**config.mk**
```make
export PLATFORM = ihp-sg13g2
export DESIGN_NAME = gsim_fetch_sched
export DESIGN_NICKNAME = d
export VERILOG_FILES = /design/src/rtl/gsim_fetch_sched.sv
export SDC_FILE = /design/constraint.sdc
export NUM_CORES = 1
export LEC_CHECK = 0
export BUFFER_PORTS_ARGS = -buffer_cell sg13g2_buf_2
export CAP_MARGIN = 20
export CORE_MARGIN = 25
export CORE_UTILIZATION = 45
export CTS_CLUSTER_DIAMETER = 30
export DETAILED_ROUTE_END_ITERATION = 6
export GPL_TIMING_DRIVEN = 0
export PLACE_DENSITY = 0.65
export SLEW_MARGIN = 25
export SYNTH_ARGS = -nofsm -noshare
export SYNTH_HDL_FRONTEND = slang
export SYNTH_SLANG_ARGS = --single-unit
```
**constraint.sdc**
```tcl
create_clock -name clk -period 4.3 [get_ports clk]
set_input_delay 0.215 -clock clk [delete_from_list [all_inputs] [get_ports clk]]
set_output_delay 0.215 -clock clk [all_outputs]
set_load 0.01 [all_outputs]
```
**src/rtl/gsim_fetch_sched.sv**
```systemverilog
// Read scheduler for the GSIM solver: walks matrix words in address order through a
// credit-limited prefetch FIFO, drops stale responses after rewind/disable.
module gsim_fetch_sched #(
  parameter int DEPTH = 4,
  parameter int WPM   = 17
) (
  input  logic         clk,
  input  logic         reset,
  input  logic         i_en,
  input  logic [4:0]   i_matrix_num,
  output logic         o_mem_rreq,
  output logic [9:0]   o_mem_addr,
  input  logic         i_mem_rrdy,
  input  logic [255:0] i_mem_dout,
  input  logic         i_mem_dout_vld,
  output logic         o_word_vld,
  input  logic         i_word_rdy,
  output logic [255:0] o_word_data,
  output logic [4:0]   o_word_idx,
  output logic [4:0]   o_mat_idx,
  output logic         o_mat_last,
  input  logic         i_rewind,
  input  logic [4:0]   i_rewind_mat,
  output logic         o_done
);

  localparam int PW = (DEPTH > 1) ? $clog2(DEPTH) : 1;
  localparam int CW = PW + 1;
  localparam logic [4:0]  LAST_WORD = 5'(WPM - 1);
  localparam logic [9:0]  WPM_W     = 10'(WPM);
  localparam logic [CW:0] DEPTH_S   = (CW + 1)'(DEPTH);

  typedef enum logic [1:0] {IDLE, FETCH, DRAIN, DONE} state_t;

  state_t        state;
  logic [4:0]    n_mat;
  logic [4:0]    mat;
  logic [4:0]    word;
  logic [CW-1:0] fifo_cnt;
  logic [CW-1:0] inflight;
  logic [CW-1:0] drop_cnt;
  logic [PW-1:0] f_wr, f_rd, t_wr, t_rd;

  logic [255:0]  fifo_data [DEPTH];
  logic [4:0]    fifo_mat  [DEPTH];
  logic [4:0]    fifo_word [DEPTH];
  logic [4:0]    tag_mat   [DEPTH];
  logic [4:0]    tag_word  [DEPTH];

  logic          accept, take, discard, pop, last_req, last_pop, flush;
  logic [CW:0]   credit_used;
  logic [CW-1:0] inflight_upd, drop_upd;

  // Credits cover both buffered words and requests still in flight, so a response always fits.
  assign credit_used = {1'b0, fifo_cnt} + {1'b0, inflight};
  assign o_mem_rreq  = (state == FETCH) && (credit_used < DEPTH_S);
  assign o_mem_addr  = 10'(mat) * WPM_W + 10'(word);

  assign accept  = o_mem_rreq & i_mem_rrdy;
  assign discard = i_mem_dout_vld & (drop_cnt != '0);
  assign take    = i_mem_dout_vld & (drop_cnt == '0);
  assign pop     = o_word_vld & i_word_rdy;

  assign last_req = (mat == n_mat - 5'd1) && (word == LAST_WORD);
  assign last_pop = pop && (fifo_mat[f_rd] == n_mat - 5'd1) && (fifo_word[f_rd] == LAST_WORD);
  assign flush    = !i_en || (i_rewind && (state != IDLE));

  assign inflight_upd = inflight + CW'(accept) - CW'(take);
  assign drop_upd     = drop_cnt - CW'(discard);

  assign o_word_vld  = (fifo_cnt != '0);
  assign o_word_data = o_word_vld ? fifo_data[f_rd] : '0;
  assign o_word_idx  = o_word_vld ? fifo_word[f_rd] : '0;
  assign o_mat_idx   = o_word_vld ? fifo_mat[f_rd]  : '0;
  assign o_mat_last  = o_word_vld && (fifo_word[f_rd] == LAST_WORD);
  assign o_done      = (state == DONE);

  // Storage arrays carry no reset; validity is tracked purely by the pointers and counts.
  always_ff @(posedge clk) begin
    if (accept) begin
      tag_mat[t_wr]  <= mat;
      tag_word[t_wr] <= word;
    end
    if (take) begin
      fifo_data[f_wr] <= i_mem_dout;
      fifo_mat[f_wr]  <= tag_mat[t_rd];
      fifo_word[f_wr] <= tag_word[t_rd];
    end
  end

  always_ff @(posedge clk or posedge reset) begin
    if (reset) begin
      state    <= IDLE;
      n_mat    <= '0;
      mat      <= '0;
      word     <= '0;
      fifo_cnt <= '0;
      inflight <= '0;
      drop_cnt <= '0;
      f_wr     <= '0;
      f_rd     <= '0;
      t_wr     <= '0;
      t_rd     <= '0;
    end else if (flush) begin
      // Everything still in flight becomes a stale response to be discarded on arrival.
      f_wr     <= '0;
      f_rd     <= '0;
      t_wr     <= '0;
      t_rd     <= '0;
      fifo_cnt <= '0;
      inflight <= '0;
      drop_cnt <= drop_upd + inflight_upd;
      if (!i_en) begin
        state <= IDLE;
      end else begin
        state <= FETCH;
        mat   <= i_rewind_mat;
        word  <= '0;
      end
    end else begin
      if (accept) t_wr <= t_wr + PW'(1);
      if (take) begin
        t_rd <= t_rd + PW'(1);
        f_wr <= f_wr + PW'(1);
      end
      if (pop) f_rd <= f_rd + PW'(1);
      fifo_cnt <= fifo_cnt + CW'(take) - CW'(pop);
      inflight <= inflight_upd;
      drop_cnt <= drop_upd;

      if (accept) begin
        if (word == LAST_WORD) begin
          word <= '0;
          mat  <= mat + 5'd1;
        end else begin
          word <= word + 5'd1;
        end
      end

      case (state)
        IDLE: begin
          n_mat <= i_matrix_num;
          mat   <= '0;
          word  <= '0;
          state <= (i_matrix_num == 5'd0) ? DONE : FETCH;
        end
        FETCH: if (accept && last_req) state <= DRAIN;
        DRAIN: if (last_pop) state <= DONE;
        default: ;
      endcase
    end
  end

endmodule

```
==> metrics.md <==
| Metric | Value |
|---|---|
| Status | `finished, violations left` |
| Failing checks | `max-fanout violations` |
| Root Buffer | `buf_16` |
| CTS Sinks | `1138` |
| Hold Path Class | `in -> async` |
| Unrepaired setup endpoints after global routing | `false` |
| Final worst path period need | `between 3 and 4 ns` |
| End of the critical path | `o_word_data[239]` |
| Crit path from | `f_rd[0]` |
| DP HPWL | `roughly 160000 um` |
| PortBufs | `550` |
| Fillers | `between 8000 and 9000` |
| CP Data Required Time | `4.09 ns` |
| CORE AREA | `around 0.21 sq mm` |
| Worst r2r dst | `fifo_data[0][155]` |
| Yosys warning count | `1` |
| Share of cells above drive strength 1 | `around 22%` |
| Final hold vios | `0` |
| Post-synth top area cell | `dfrbpq_1` |
| Clock Tree Buf Depth | `4` |
| Initial core utilization | `45.50%` |
| Die ar. | `roughly 0.26 sq mm` |
| PostCTS Resize Cnt | `0` |
| Area grow syn2layout | `44.91%` |
| Worst r2r path cells | `11` |
| Main synth FF type | `dfrbpq_1` |
| Proportion of synthesized chip area in sequential cells | `between 50 and 60%` |
| GRT Residual Overflow | `0` |
| Clock-pin slew of the registers on the worst-case setup and hold paths | `about 0.02 ns` |
| Drt pass-1 iters | `5` |
| Slew @ Worst Pin | `between 0.5 and 0.6 ns` |
| Synth top area cells | `dfrbpq_1, mux2_1, mux4_1` |
| Routed vias/inst | `5.388` |
| Via count | `between 30000 and 40000` |
| Final WL | `210500 um` |
| CTS tree | `built` |
| Unique masters post-synth | `36` |
| Commonest cells after routing, fill and taps aside | `dfrbpq_1, mux2_1, tiehi, buf_2, buf_16` |
| Global-route wire length before repair | `roughly 310000 um` |
| Commonest non-fill, non-tap cell in the layout | `dfrbpq_1` |
| IO Count | `about 550` |
| Setup_tns | `0 ns` |
| Largest net degree at the start of global routing | `17` |
| Worst-path maximum fanout | `8` |
| Tapcell count | `0` |
| Avg Inst Size Synth | `between 20 and 30 sq um` |
| # setup viols final | `0` |
| Die width | `just over 500 um` |
| Worst setup SP type | `flip-flop` |
| Gpl congestion | `between 0.5 and 0.6` |
| Drt first-iter violations | `roughly 1300` |
| Clock Skews | `around 0.012 ns` |
| Cell area after synthesis | `about 0.094 sq mm` |
| CTS buffer count | `441` |
| Maxcap violations | `0` |
| Peak VDD IR | `roughly 4.7 mV` |
| Post-synth top area share | `roughly 59%` |
| Utilization after layout | `between 60% and 70%` |
| # diodes | `0` |
| Die H | `between 500 and 600 um` |
| Achievable Freq | `just over 300 MHz` |
| DR DRC count | `0` |
| Max-fanout violation count | `1` |
| Crit Path Class | `reg -> out` |
| H-tree Lvls | `6` |
| Leakage | `5802 nW` |
| Mean routed wirelength per cell | `between 30 and 40 um` |
| Tcrit/Tclk final | `~75%` |
| Rel. slew slack | `77.32%` |
| Final nets | `between 6000 and 7000` |
| Initial antenna violation count | `6` |
| Power Density | `348.4 mW/mm^2` |
| Reg-to-Reg Start | `drop_cnt[1]` |
| Slew Viols, Final | `0` |
| Cells after synthesis | `about 3300` |
| R2R Setup Slk | `roughly 1.8 ns` |
| Total GRT Usage | `between 10% and 20%` |
| Yosys reg bits | `1138` |
| Final ANT Viol Nets | `0` |
| Vias in the first global route | `38052` |
| Worst EP arrival | `between 3 and 4 ns` |
| CP endpoint kind | `primary output` |
| Worst skew pair latency | `~0.43 ns` |
| Row count | `120` |
==> synth_stat cells, drive strengths merged (8+ instances only) <==
master	number
inv	14
and2	276
xor2	13
buf	279
o21ai	28
dfrbpq	1138
a21oi	20
nor3	14
nand2	22
mux2	1115
or2	9
nor2	35
nand3	16
nand2b	8
xnor2	24
mux4	276
==> layout make-up <==
type | count | area (sq um) | area share, %
tie cells | 1104 | 8012 | 5.857
multi-input cells | 1897 | 35580 | 26.01
plain buffers | 279 | 2994 | 2.188
clock inverters | 219 | 1473 | 1.077
inverters | 14 | 76.20 | 0.05570
repair buffers | 1035 | 10960 | 8.010
flip-flops and latches | 1138 | 55750 | 40.75
clock buffers | 502 | 21970 | 16.06
==> sequential cells by signal, indices dropped and copies added (netlist names) <==
register   flops
tag_word      20
f_rd           2
f_wr           2
fifo_mat      20
drop_cnt       3
t_wr           2
fifo_word     20
inflight       3
fifo_cnt       3
word           5
mat            5
n_mat          5
state          2
tag_mat       20
t_rd           2
fifo_data   1024
==> where the power goes <==
part           internal (W)  switching, W  total (W)
registers            0.0185      0.000957     0.0194
logic               0.00388       0.00235    0.00623
clock network        0.0165       0.00549     0.0220
total                0.0389       0.00880     0.0477
==> layer usage <==
layer / vias up / GRT usage, % / wire [um]
Metal4: 12 / 0.07196 / 1790
Metal3: 204 / 17.73 / 98020
Metal5: - / 0 / 89
Metal2: 15359 / 24.08 / 110600
Metal1: 17769 / - / -
==> cell families (layout without fill, tap and decap cells) <==
family	count (synthesis)	count (layout)	synth area share, %
AOI/OAI and AO/OA	63	63	0.6628
buffers and inverters	293	2049	3.252
DFF	1138	1138	59.05
muxes	1391	1391	32.57
other	1	1104	0.007687
and+or+nand+nor	406	406	3.890
xor gates and xnor gates	37	37	0.5689
==> stage by stage <==
step                      power (W)  hold WS [ns]  area (sq um)  instances  setup slack [ns]
final                       0.04767        0.1824        136800       6188             1.058
after global routing        0.04906        0.1295        136800       6188            0.7755
after floorplan             0.02364        0.2968        102400       4432             2.871
after global placement      0.02530        0.3077        107400       4982             2.125
after CTS                   0.04783       0.09035        136800       6187            0.9102
after detailed placement    0.02557        0.3092        109000       5196             1.460
==> how the worst min path moves through the flow <==
stage,from,to
3_3_place_gp,fifo_data[0][110],fifo_data[0][110]
6_report,reset,state[1]
3_5_place_dp,fifo_data[0][105],fifo_data[0][105]
4_1_cts,reset,state[1]
2_1_floorplan,drop_cnt[2],drop_cnt[2]
5_1_grt,reset,state[1]
==> repair_timing <==
action                                  in CTS  in global routing
endpoints found under the setup margin       0                  0
hold buffers                               270                  0
hold endpoints to repair                  1040                  0
setup buffers                                0                  0
==> critical path, stage by stage, from the launching register on <==
cell	delay [ns]
dfrbpq_1	0.18
buf_8	0.08
buf_1	0.34
buf_4	0.29
buf_2	0.15
buf_1	0.35
buf_2	0.23
buf_1	0.39
mux4_1	0.37
and2_1	0.11
buf_2	0.10
No activity file was read; power rests on OpenSTA's default activity.
